--- src/rtl/ahb_slavemux_n.sv ---
// -----------------------------------------------------------------------------
// ahb_slavemux_n
//
// Purpose:
//   AHB-Lite slave-side response multiplexer for NUM_SLV slaves. It captures
//   the address-phase slave select when i_hready=1. During the following data
//   phase it routes the selected slave's HREADYOUT, HRESP and HRDATA back to
//   the master. Active transfers that select no slave are answered by a
//   built-in default slave with the standard two-cycle ERROR response.
//
// Optional feature (macro AHB_SLAVEMUX_TIMEOUT_EN):
//   Defining the macro adds a data-phase stall watchdog. If the selected slave
//   holds HREADYOUT low for TO_CYCLES consecutive data-phase cycles, the
//   transfer is aborted with an ERROR response. The watchdog then raises the
//   sticky o_to_flag, which stays set until i_hreset. When the macro is not
//   defined, the watchdog is not built, o_to_flag is tied low and a stalled
//   data phase waits indefinitely.
//
// Parameters:
//   NUM_SLV    number of slave ports (1..16)
//   DW         read-data width per slave
//   TO_CYCLES  stall limit in data-phase cycles (2..255), used only with the
//              watchdog
//
// Ports:
//   i_hclk         clock, all state changes on the rising edge
//   i_hreset       synchronous active-high reset
//   i_hready       HREADY fed back from the bus
//   i_htrans       address-phase transfer type (bit 1 set = NONSEQ/SEQ)
//   i_hsel         address-phase slave selects, one bit per slave
//   i_hreadyout_s  per-slave HREADYOUT
//   i_hresp_s      per-slave HRESP
//   i_hrdata_s     per-slave HRDATA, slave i at [i*DW +: DW]
//   o_hreadyout    HREADY to the master and to the slaves
//   o_hresp        HRESP to the master
//   o_hrdata       HRDATA to the master
//   o_to_flag      sticky stall-timeout indicator
// -----------------------------------------------------------------------------
module ahb_slavemux_n #(
    parameter int unsigned NUM_SLV   = 4,
    parameter int unsigned DW        = 32,
    parameter int unsigned TO_CYCLES = 16
) (
    input  logic                  i_hclk,
    input  logic                  i_hreset,
    input  logic                  i_hready,
    input  logic [1:0]            i_htrans,
    input  logic [NUM_SLV-1:0]    i_hsel,
    input  logic [NUM_SLV-1:0]    i_hreadyout_s,
    input  logic [NUM_SLV-1:0]    i_hresp_s,
    input  logic [NUM_SLV*DW-1:0] i_hrdata_s,
    output logic                  o_hreadyout,
    output logic                  o_hresp,
    output logic [DW-1:0]         o_hrdata,
    output logic                  o_to_flag
);

    localparam int unsigned IW = (NUM_SLV > 1) ? $clog2(NUM_SLV) : 1;

    typedef enum logic [1:0] {
        StIdle = 2'd0,
        StData = 2'd1,
        StErr1 = 2'd2,
        StErr2 = 2'd3
    } state_e;

    // -------------------------------------------------------------------------
    // Registers
    // -------------------------------------------------------------------------
    state_e          r_state;
    logic            r_sel_vld;   // a slave owns the current data phase
    logic [IW-1:0]   r_sel_idx;   // index of that slave

    // -------------------------------------------------------------------------
    // Combinational signals
    // -------------------------------------------------------------------------
    state_e          w_state_nxt;
    logic            w_sel_vld_nxt;
    logic [IW-1:0]   w_sel_idx_nxt;

    logic            w_any_sel;
    logic [IW-1:0]   w_lo_idx;
    logic            w_slv_rdy;
    logic            w_slv_resp;
    logic [DW-1:0]   w_slv_rdata;
    logic            w_stalled;
    logic            w_timeout;

    // -------------------------------------------------------------------------
    // Address-phase select decode: lowest asserted index wins.
    // Scanning from the top down lets the lowest set bit overwrite the rest.
    // -------------------------------------------------------------------------
    assign w_any_sel = |i_hsel;

    always_comb begin
        w_lo_idx = '0;
        for (int i = int'(NUM_SLV) - 1; i >= 0; i--) begin
            if (i_hsel[i]) begin
                w_lo_idx = IW'(i);
            end
        end
    end

    // -------------------------------------------------------------------------
    // Data-phase response mux. A compare loop is used instead of a variable
    // index, so an index encoding above NUM_SLV-1 selects nothing.
    // -------------------------------------------------------------------------
    always_comb begin
        w_slv_rdy   = 1'b1;
        w_slv_resp  = 1'b0;
        w_slv_rdata = '0;
        for (int i = 0; i < int'(NUM_SLV); i++) begin
            if (r_sel_idx == IW'(i)) begin
                w_slv_rdy   = i_hreadyout_s[i];
                w_slv_resp  = i_hresp_s[i];
                w_slv_rdata = i_hrdata_s[i*DW +: DW];
            end
        end
    end

    assign w_stalled = (r_state == StData) && r_sel_vld && !w_slv_rdy;

    // -------------------------------------------------------------------------
    // Optional stall watchdog
    // -------------------------------------------------------------------------
`ifdef AHB_SLAVEMUX_TIMEOUT_EN
    logic [7:0] r_stall_cnt;
    logic       r_to_flag;

    // The count equals the number of stalled cycles already seen. The limit
    // therefore fires on the TO_CYCLES-th consecutive stalled cycle.
    assign w_timeout = w_stalled && (r_stall_cnt == 8'(TO_CYCLES - 1));

    always_ff @(posedge i_hclk) begin
        if (i_hreset) begin
            r_stall_cnt <= 8'd0;
            r_to_flag   <= 1'b0;
        end else begin
            if (w_timeout) begin
                r_stall_cnt <= 8'd0;
                r_to_flag   <= 1'b1;
            end else if (w_stalled) begin
                r_stall_cnt <= r_stall_cnt + 8'd1;
            end else begin
                r_stall_cnt <= 8'd0;
            end
        end
    end

    assign o_to_flag = r_to_flag;
`else
    assign w_timeout = 1'b0;
    assign o_to_flag = 1'b0;
`endif

    // -------------------------------------------------------------------------
    // FSM state and sampled-select registers
    // -------------------------------------------------------------------------
    always_ff @(posedge i_hclk) begin
        if (i_hreset) begin
            r_state   <= StIdle;
            r_sel_vld <= 1'b0;
            r_sel_idx <= '0;
        end else begin
            r_state   <= w_state_nxt;
            r_sel_vld <= w_sel_vld_nxt;
            r_sel_idx <= w_sel_idx_nxt;
        end
    end

    // -------------------------------------------------------------------------
    // Next-state logic
    // -------------------------------------------------------------------------
    always_comb begin
        w_state_nxt   = r_state;
        w_sel_vld_nxt = r_sel_vld;
        w_sel_idx_nxt = r_sel_idx;

        unique case (r_state)
            StIdle, StData: begin
                if (w_timeout) begin
                    // Abort the stalled transfer; the slave is masked from now on.
                    w_state_nxt   = StErr1;
                    w_sel_vld_nxt = 1'b0;
                    w_sel_idx_nxt = '0;
                end else if (i_hready) begin
                    // A new address phase is accepted only when the bus is ready.
                    w_sel_vld_nxt = i_htrans[1] && w_any_sel;
                    w_sel_idx_nxt = (i_htrans[1] && w_any_sel) ? w_lo_idx : '0;
                    if (i_htrans[1]) begin
                        w_state_nxt = w_any_sel ? StData : StErr1;
                    end else begin
                        w_state_nxt = StIdle;
                    end
                end
                // If i_hready is low, the data phase is still in progress: hold.
            end

            StErr1: begin
                w_state_nxt   = StErr2;
                w_sel_vld_nxt = 1'b0;
                w_sel_idx_nxt = '0;
            end

            StErr2: begin
                // The master sees the second ERROR cycle; its next address is dropped.
                w_state_nxt   = StIdle;
                w_sel_vld_nxt = 1'b0;
                w_sel_idx_nxt = '0;
            end

            default: begin
                w_state_nxt   = StIdle;
                w_sel_vld_nxt = 1'b0;
                w_sel_idx_nxt = '0;
            end
        endcase
    end

    // -------------------------------------------------------------------------
    // Output logic. Reset forces the idle response right away, so the bus
    // sees a clean OKAY/ready response during reset, even before the first
    // clock edge.
    // -------------------------------------------------------------------------
    always_comb begin
        o_hreadyout = 1'b1;
        o_hresp     = 1'b0;
        o_hrdata    = '0;

        if (!i_hreset) begin
            unique case (r_state)
                StData: begin
                    if (r_sel_vld) begin
                        o_hreadyout = w_slv_rdy;
                        o_hresp     = w_slv_resp;
                        o_hrdata    = w_slv_rdata;
                    end
                end
                StErr1: begin
                    o_hreadyout = 1'b0;
                    o_hresp     = 1'b1;
                end
                StErr2: begin
                    o_hreadyout = 1'b1;
                    o_hresp     = 1'b1;
                end
                default: begin
                    o_hreadyout = 1'b1;
                    o_hresp     = 1'b0;
                end
            endcase
        end
    end

endmodule
--- config.mk ---
export PLATFORM = asap7
export DESIGN_NAME = ahb_slavemux_n
export DESIGN_NICKNAME = d
export VERILOG_FILES = /design/src/rtl/ahb_slavemux_n.sv
export SDC_FILE = /design/constraint.sdc
export NUM_CORES = 1
export LEC_CHECK = 0
export ABC_AREA = 1
export BUFFER_PORTS_ARGS = -buffer_cell BUFx2_ASAP7_75t_R
export CAP_MARGIN = 20
export CORE_MARGIN = 1
export CORE_UTILIZATION = 45
export CORNER = TC
export DETAILED_ROUTE_END_ITERATION = 8
export PLACE_DENSITY = 0.89
export SETUP_SLACK_MARGIN = 5.0
export SYNTH_ARGS = -nofsm -noshare
export SYNTH_HDL_FRONTEND = slang
export SYNTH_SLANG_ARGS = --single-unit
--- constraint.sdc ---
# times in ps, capacitances in fF
create_clock -name i_hclk -period 720 [get_ports i_hclk]
set_clock_uncertainty 20 [all_clocks]
set_input_delay 180 -clock i_hclk [delete_from_list [all_inputs] [get_ports i_hclk]]
set_output_delay 180 -clock i_hclk [all_outputs]
set_load 2 [all_outputs]
* Word-level counts from Yosys, hierarchy flattened
Cells that the tools add are included.
Word-level totals: register bits 5, input port bits 145, output and inout bits 35, word-level logic and storage cells 50
Cells by class: eq/ne operators 7, muxes and demuxes 34, reduce and logical (&&, ||, !) cells 6
Operators by type and width (count):
- $mux W32 | 7
- $mux W2 | 9
- $mux W1 | 13
- $eq A2 B2 Y1 const B | 4
- $pmux W1 S2 | 3
- $pmux W2 S3 | 1
- $eq A2 B1 Y1 const B | 2
- $logic_not A2 Y1 | 2
- $pmux W2 S2 | 1
- $reduce_or A2 Y1 | 2
- $reduce_or A4 Y1 | 1
- $ne A2 B2 Y1 const B | 1
- $logic_and A1 B1 Y1 | 1

* Depth between registers and ports, before layout
Gate-level depths: netlist of the first run.
depth in word-level cells 8, mapped depth 7, gate-level depth less buffers 6

* Worst setup path after synthesis of the first run
Ideal clock, no wire load.
path kind in2out, start in i_hreset, end out o_hrdata[0], arrival time 310.8 ps, data required time 520.0 ps, slack 209.2 ps, stages 7, buffers on the path 3, cell sequence BUFx6f > INVx3 > AND3x1 > BUFx6f > BUFx12f > OAI21x1 > AOI21x1
Between the ends: longest elaborated chain between the ends 1
Ends and longest elaborated chain:
- from (decl) | line 45 | input logic i_hreset,
- $mux W32 | line 230 | if (!i_hreset) begin
- to (decl) | line 54 | output logic [DW-1:0] o_hrdata,
No other way between the ends.

* Final worst setup path of the first run
start in i_hreset, end out o_hrdata[16]
Same word-level chain as after synthesis.

==> impl_metrics.json, run 1 <==
{
  "status": "finished, final reports clean",
  "clock-sinks": 5,
  "dp.cells": 455,
  "worstPathRequired_ps": 520,
  "p_comb_share_pct": 61.6,
  "fin_crit_sh_pct": 83.89,
  "grt_setup_unrepaired": "no",
  "grt_pass1_vias": 3032,
  "clkLatencyLatePin_ps": 36,
  "layout-drive-gt1-share_pct": 52.61,
  "critPathKind": "primary input to output pin",
  "drt_iter0_drc": 53,
  "root_buffer": "BUFx2",
  "utilization_pct": 68.06,
  "synth.distinct_cells": 26,
  "grt_max_degree": 42,
  "dieArea_um2": 96.77,
  "cts_setup_buffers": 0,
  "synthToLayoutAreaGrowth_pct": 44.72,
  "cts.reportedPaths.clkPinSlew_ps": 13,
  "slew-limit-headroom_pct": 41.11,
  "totalPowerFinal_mw": 0.04719,
  "routedWlPerCell_um": 2.007,
  "wl_m2_um": 293,
  "start_util_pct": 47.02,
  "regArea_um2": 1.458,
  "ant_nets": 0,
  "worstPathCellList": "BUFx2, INVx3, AND3x1, BUFx3, OAI21x1, AOI21x1, BUFx2",
  "switchingPower_mw": 0.01779,
  "syn_inst": 241,
  "wl_m3_um": 412,
  "num_rows": 28,
  "cts-resized-gates": 0,
  "numCtsBuffers": 3,
  "maxSlewViolCount": 0,
  "top_level_ports": 180,
  "wl_m4_um": 110,
  "h-tree-depth": 1,
  "power_density_mw_per_mm2": 1180,
  "startpoint_type": "primary input",
  "drc_errors": 0,
  "yosysSeqAreaShare_pct": 5.274,
  "critical-path-slowest-cell": "BUFx3",
  "stdcell_count": 459,
  "cp_slowest_stage_delay_ps": 57,
  "cts_tree": "done",
  "place_congestion": 0.5861,
  "power.share.switching_pct": 37.70,
  "synth_seq_cells": 5,
  "crit_fanout": 24,
  "fillerInstances": 335,
  "groute.usage.overall_pct": 11.31,
  "whs_ps": 49.66,
  "leakagePower_nw": 36.21,
  "worst_slew_pin_slew_ps": 188.5,
  "p_int_mw": 0.02936,
  "vias": 3042,
  "layout_setup_ws_ps": 116.0,
  "detail_route.vias_per_cell": 6.627,
  "fin_area_um2": 40.01,
  "cap_violations": 0,
  "end_kind": "output pin",
  "r2r_setup_slack_ps": 520,
  "syn_area_um2": 27.64,
  "portBuffers": 177,
  "syn_nets": 386,
  "clockBufferDepth": 2,
  "hold_viol_final": 0,
  "yosysWarningCount": 1,
  "report.final.setup_viol": 0,
  "cp.arrival_ps": 404,
  "pre_cts_ws_ps": 127.2,
  "placed_area_um2": 39.72,
  "grt_overflow_total": 0,
  "design.core.area_um2": 58.79,
  "fin_nets": 549,
  "power_frac_clock_pct": 19.0,
  "peakVddDrop_v": 0.0004217,
  "chipHeight_um": 9.837,
  "cts_hold_buf": 0,
  "finalWirelength_um": 921,
  "timing.fmax_mhz": 1656,
  "cpMostUsedCell": "BUFx2",
  "antennaDiodeCount": 0,
  "fin_crit_ps": 604.0,
  "fp.dieW_um": 9.837,
  "avgSynthCellArea_um2": 0.1147,
  "firstDrtPassIters": 4,
  "grt_pass1_wl_um": 1427,
  "hp-class": "flip-flop to flip-flop",
  "power_frac_seq_pct": 19.4,
  "tns_ps": 0,
  "multi_input_area_um2": 22.45,
  "dpl.hpwl_um": 773.5
}
-- state kept, by name, indices dropped and copies added, names as in the netlist --
register and count:
r_sel_idx 2, r_state 2, r_sel_vld 1
-- kinds of logic after synthesis --
family          count (synthesis)  share of synthesized area (%)
compound gates                119                          53.32
flops                           5                          5.274
simple gates                   76                          27.90
other cells                     1                         0.1582
buf+inv                        40                          13.34
-- power by group through the flow --
stage / Clock [mW] / Sequential (mW) / Combinational [mW]
6_report: 0.00895 / 0.00916 / 0.0291
2_1_floorplan: 0 / 0.00916 / 0.0140
3_5_place_dp: 0 / 0.00938 / 0.0290
5_1_grt: 0.00935 / 0.00919 / 0.0303
4_1_cts: 0.00896 / 0.00917 / 0.0291
3_3_place_gp: 0 / 0.00937 / 0.0285
-- cells in the mapped netlist, drive strengths merged --
master	n	area, um2
DFFHQN	5	1.458
AO21	17	1.487
NAND3	5	0.8019
INV	16	0.7873
OR3	5	0.4374
AND2	2	0.1750
OA21	7	0.7144
AOI221	7	1.429
AOI211	14	2.449
AND3	16	1.400
NAND2	29	2.537
OR2	1	0.08748
AOI21	26	3.033
OAI21	47	5.482
AOI22	1	0.1458
NOR2	18	2.274
BUF	24	2.901
TIELO	1	0.04374
-- final timing paths --
kind | startpoint | end | cells past startpoint
worst min-delay path | r_sel_vld | r_sel_vld | 2
worst min register to register | r_sel_vld | r_sel_vld | 2
worst max register to register | r_state[1] | r_state[0] | 4
worst max-delay path | i_hreset | o_hrdata[16] | 7
-- metal layers --
layer / track usage, % / vias up
M7: 0 / -
M6: 0 / 2
M5: 6.938 / 2
M4: 4.037 / 112
M3: 21.46 / 261
M2: 23.04 / 1487
M1: - / 1178
-- final cells by class --
type,count,area share (%)
Clock buffer,4,0.7289
Multi-Input combinational cell,195,56.12
Sequential cell,5,3.644
Inverter,16,1.968
Tie cell,1,0.1093
Timing Repair Buffer,182,33.35
Tap cell,56,4.082
-- cell usage in the layout (no fill, tap or decap), drive strengths merged, types with 7 or more instances in the layout --
cell type    n
NOR2        18
INV         16
AOI221       7
OAI21       47
AOI21       26
BUF        186
OA21         7
NAND2       29
AO21        17
AOI211      14
AND3        16
-- critical path, delay by kind of cell --
| family | cells | cell delay [ps] |
|---|---|---|
| and+or+nand+nor | 1 | 29 |
| AOI/OAI and AO/OA | 2 | 50 |
| buffers and inverters | 4 | 126 |
(Power assumes the default switching activity.)
==> run 2: changes to the inputs <==
CORE_UTILIZATION = 38   (was 45)
PLACE_DENSITY = 0.8   (was 0.89)
clock period = 549 ps   (was 720 ps; I/O delays follow)
==> run 2 against run 1 <==
Against the previous run:
- die area rose by 15%
- via count up 0.66%
- hold slack better by 0.90 ps
- largest power group unchanged
- global-route usage down 1.3 points
==> impl_metrics.json, run 2 (synthesis gave the netlist of run 1 again) <==
{
  "peakVddDrop_v": 0.0003753,
  "cts-resized-gates": 0,
  "drc_errors": 0,
  "grt_pass1_wl_um": 1447,
  "crit_fanout": 29,
  "mostFrequentLayoutCells": "BUFx2 (181), OAI21x1 (47), NAND2x1 (29)",
  "cts_setup_buffers": 0,
  "fp.dieW_um": 10.53,
  "cts_hold_buf": 0,
  "root_buffer": "BUFx2",
  "critical-path-slowest-cell": "DFFHQNx1",
  "power_density_mw_per_mm2": 1524,
  "layout-drive-gt1-share_pct": 53.07,
  "firstDrtPassIters": 4,
  "start_util_pct": 38.96,
  "hold_path.startpoint": "r_sel_vld",
  "synthToLayoutAreaGrowth_pct": 47.04,
  "chipHeight_um": 10.53,
  "dieArea_um2": 110.9,
  "vias": 3062,
  "place_congestion": 0.5785,
  "end_kind": "output pin",
  "clkLatencyLatePin_ps": 36,
  "cap_violations": 0,
  "fin_nets": 553,
  "whs_path_depth": 2,
  "h-tree-depth": 1,
  "fillerInstances": 404,
  "timing.fmax_mhz": 2048,
  "grt_pass1_vias": 3072,
  "worstPathCellList": "INVx3, NAND2x1, BUFx3, OAI21x1, AOI21x1, BUFx2",
  "fin_crit_ps": 488.2,
  "r2r_setup_slack_ps": 345,
  "portBuffers": 177,
  "ff2ff_path_depth": 4,
  "tns_ps": 0,
  "clockBufferDepth": 2,
  "detail_route.vias_per_cell": 6.529,
  "antennaDiodeCount": 0,
  "routedWlPerCell_um": 1.968,
  "design.core.area_um2": 70.96,
  "leakagePower_nw": 37.34,
  "fin_crit_sh_pct": 88.93,
  "totalPowerFinal_mw": 0.06194,
  "grt_overflow_total": 0,
  "dpl.hpwl_um": 783.1,
  "finalWirelength_um": 923,
  "ant_nets": 0,
  "worst_slew_pin_slew_ps": 115.5,
  "hold_end": "r_sel_vld",
  "cp_slowest_stage_delay_ps": 81,
  "groute.usage.overall_pct": 10.04,
  "final_common_cell": "BUFx2",
  "cts.reportedPaths.clkPinSlew_ps": 12,
  "slew-limit-headroom_pct": 63.90,
  "status": "finished, final reports clean",
  "cp.arrival_ps": 331,
  "r2r_start": "r_state[1]",
  "hold_viol_final": 0,
  "grt_max_degree": 30,
  "clock-sinks": 5,
  "hp-class": "flip-flop to flip-flop",
  "num_rows": 31,
  "grt_setup_unrepaired": "no",
  "worstPathRequired_ps": 392,
  "largest_registers": "r_sel_idx: 2 flops, r_state: 2 flops, r_sel_vld: 1 flops",
  "cts_tree": "done",
  "top_level_ports": 180,
  "numCtsBuffers": 3,
  "worstReg2RegEnd": "r_state[0]",
  "drt_iter0_drc": 50,
  "maxSlewViolCount": 0,
  "critPathKind": "flip-flop to output pin",
  "report.final.setup_viol": 0,
  "startpoint_type": "flip-flop"
}
[run 2: changes by cell type in the layout (fill, tap and decap cells not counted)]
cell	delta
BUFx3	+2
BUFx6f	+2
[run 2: metrics by stage]
stage,instances,instance area [um2],hold slack (ps),setup WS [ps],util (%)
floorplan,241,27.64,47.02,123.7,-
global placement,465,40.36,48.96,68.84,56.87
detailed placement,465,40.36,49.65,69.35,56.87
CTS,469,40.65,49.68,62.52,57.28
global route,469,40.65,53.91,44.65,57.28
finish,469,40.65,50.55,60.79,57.28
[run 2: how the worst max path moves through the flow]
stage                       from  slack [ps]      endpoint
floorplan               i_hreset         124   o_hrdata[0]
global placement        i_hreset          69  o_hrdata[27]
detailed placement      i_hreset          69  o_hrdata[27]
CTS                 r_sel_idx[0]          63  o_hrdata[11]
global route        r_sel_idx[0]          45  o_hrdata[27]
finish              r_sel_idx[0]          61  o_hrdata[27]
[run 2: final cells by class]
cell class | count | area [um2] | share of cell area (%)
clock buffer | 4 | 0.2916 | 0.7174
inverter | 16 | 0.7873 | 1.937
multi-input combinational | 195 | 22.45 | 55.24
sequential | 5 | 1.458 | 3.587
tap | 62 | 1.808 | 4.448
tie | 1 | 0.04374 | 0.1076
timing repair buffer | 186 | 13.81 | 33.97
[run 2: worst max-delay path, delay by kind of cell, from the launching register on]
family                 cells  cell delay, ps
and+or+nand+nor            1              30
AOI/OAI and AO/OA          2              39
DFF                        1              81
buffers and inverters      3             135
[run 2: power by group]
part	internal, mW	switching (mW)
clock network	0.00728	0.00434
registers	0.0114	0.000540
logic	0.0200	0.0183
[run 2: per-layer routing]
layer | global-route usage, % | vias up | wire [um]
M4 | 3.784 | 113 | 118
M3 | 18.34 | 260 | 391
M5 | 5.927 | 0 | 100
M1 | - | 1186 | -
M7 | 0 | - | 0
M2 | 21.30 | 1503 | 313
M6 | 0 | 0 | 0
==> run 3: changes to the inputs <==
ABC_AREA = unset   (was 1)
CORE_UTILIZATION = 35   (was 38)
PLACE_DENSITY = 0.79   (was 0.8)
SKIP_CTS_REPAIR_TIMING = 1   (was unset)
==> run 3 against run 2 <==
Against the previous run:
- first-iteration DRC count increased by 140%
- combinational power increased by 11%
- largest power group unchanged
- final cell count decreased by 4.3%
- highest routed layer unchanged
- utilization decreased by 0.39 points
- wire length decreased by 5.0%
- sequential cell count unchanged
- largest cell class unchanged
==> impl_metrics.json, run 3 <==
{
  "dp.cells": 445,
  "slew-limit-headroom_pct": 47.36,
  "synth_commonest_cells": "AO21x1 (36), OR3x1 (35), AND2x2 (34), OA21x2 (34), OA211x2 (33)",
  "wl_m2_um": 264,
  "cts_tree": "done",
  "finalWirelength_um": 877,
  "yosysWarningCount": 1,
  "root_buffer": "BUFx2",
  "grt_pass1_vias": 2917,
  "mostFrequentLayoutCells": "BUFx2 (181), AO21x1 (36), OR3x1 (35)",
  "worst-path-buf-inv": 3,
  "maxSlewViolCount": 0,
  "grt_overflow_total": 0,
  "hp-class": "flip-flop to flip-flop",
  "drc_errors": 0,
  "end_kind": "output pin",
  "tns_ps": 0,
  "final_common_cell": "BUFx2",
  "critPathKind": "primary input to output pin",
  "fp.dieW_um": 10.14,
  "largest_registers": "r_sel_idx: 2 flops, r_state: 2 flops, r_sel_vld: 1 flops",
  "power_density_mw_per_mm2": 1840,
  "status": "finished, final reports clean",
  "dieArea_um2": 102.7,
  "syn_inst": 231,
  "syn_nets": 376,
  "hold_viol_final": 0,
  "yosysTopAreaCellShare_pct": 16.61,
  "startpoint_type": "primary input",
  "leakagePower_nw": 35.41,
  "worstPathRequired_ps": 392,
  "clockBufferDepth": 2,
  "yosysMostFrequentCell": "AO21x1",
  "design.core.area_um2": 63.42,
  "worst_slew_pin_slew_ps": 168.5,
  "cts.reportedPaths.clkPinSlew_ps": 13,
  "detail_route.vias_per_cell": 6.757,
  "clock-sinks": 5,
  "grt_setup_unrepaired": "no",
  "cp_slowest_stage_delay_ps": 55,
  "grt_pass1_wl_um": 1320,
  "ff2ff_path_depth": 3,
  "cpMostUsedCell": "BUFx2",
  "synthToLayoutAreaGrowth_pct": 55.76,
  "top_level_ports": 180,
  "synth_seq_cells": 5,
  "whs_path_depth": 2,
  "avgSynthCellArea_um2": 0.1003,
  "critical-path-slowest-cell": "NOR2x1",
  "fin_nets": 537,
  "drt_iter0_drc": 121,
  "critPathTopFamily": "buffers and inverters",
  "vias": 3034,
  "grt_max_degree": 69,
  "fin_crit_ps": 497.9,
  "synthArstFlopShare_pct": 0,
  "numCtsBuffers": 3,
  "start_util_pct": 36.53,
  "dpl.hpwl_um": 690.4,
  "clkLatencyLatePin_ps": 36,
  "synth_top_cell_by_area": "OA211x2",
  "netlist_top_cells_area": "OA211x2 (17%), OA21x2 (15%), AO21x1 (14%)",
  "groute.usage.overall_pct": 9.929,
  "synth.distinct_cells": 26,
  "layout-drive-gt1-share_pct": 74.68,
  "firstDrtPassIters": 3,
  "timing.fmax_mhz": 2008,
  "yosysSeqAreaShare_pct": 6.293,
  "totalPowerFinal_mw": 0.06639,
  "cp_num_cells": 5,
  "crit_fanout": 17,
  "fin_crit_sh_pct": 90.69,
  "ant_nets": 0,
  "synth_ff_type": "DFFHQNx1",
  "routedWlPerCell_um": 1.953,
  "wl_m4_um": 151,
  "stdcell_count": 449,
  "cp.arrival_ps": 341,
  "place_congestion": 0.5410,
  "chipHeight_um": 10.14,
  "num_rows": 29,
  "cap_violations": 0,
  "syn_area_um2": 23.17,
  "portBuffers": 177,
  "h-tree-depth": 1,
  "wl_m3_um": 356,
  "worstPathCellList": "BUFx2, NOR2x1, BUFx6f, OA211x2, BUFx2",
  "antennaDiodeCount": 0,
  "peakVddDrop_v": 0.0004738,
  "utilization_pct": 56.90,
  "report.final.setup_viol": 0
}
run 3: where the power goes:
part / internal (mW) / leakage, nW / total, mW / switching [mW]
clock: 0.00729 / 0.273 / 0.0121 / 0.00476
combinational: 0.0287 / 34.0 / 0.0426 / 0.0138
sequential: 0.0114 / 1.11 / 0.0118 / 0.000400
run 3: path summary, 6_finish.rpt:
path                            slack [ps]          from            to
worst max-delay path                    51      i_hreset   o_hrdata[4]
worst min-delay path                    54     r_sel_vld     r_sel_vld
worst max register to register         343  r_sel_idx[0]  r_sel_idx[0]
worst min register to register          54     r_sel_vld     r_sel_vld
run 3: cell type report:
type	instances	area, um2
Sequential cell	5	1.458
Inverter	4	0.2041
Multi-Input combinational cell	195	19.00
Clock buffer	4	0.2916
Fill cell	398	27.34
Timing Repair Buffer	182	13.40
Tap cell	58	1.691
Tie cell	1	0.04374
run 3: logic make-up after synthesis:
family / share of synthesized area, %
DFF: 6.293
AOI/OAI and AO/OA: 48.58
other: 0.1888
buffers and inverters: 11.52
and+or+nand+nor: 33.42
run 3: worst min-delay path: stages, from the launching register on:
cell and delay, ps:
DFFHQNx1 54, OA21x2 25, NOR2x1 8
run 3: metrics by stage:
| step | setup slack, ps | area, um2 | hold slack (ps) |
|---|---|---|---|
| 5_1_grt | 50.79 | 36.09 | 57.69 |
| 2_1_floorplan | 122.5 | 23.17 | 50.15 |
| 3_5_place_dp | 60.22 | 35.79 | 53.76 |
| 4_1_cts | 59.61 | 36.09 | 53.85 |
| 6_report | 51.10 | 36.09 | 53.99 |
| 3_3_place_gp | 62.51 | 35.79 | 53.19 |
run 3: layer usage:
layer | share of wire, % | up-vias | global-route usage, %
M1 | - | 1172 | -
M2 | 30 | 1449 | 20.33
M6 | 0 | 0 | 0
M3 | 41 | 303 | 17.89
M4 | 17 | 110 | 4.258
M7 | 0 | - | 0
M5 | 12 | 0 | 6.424
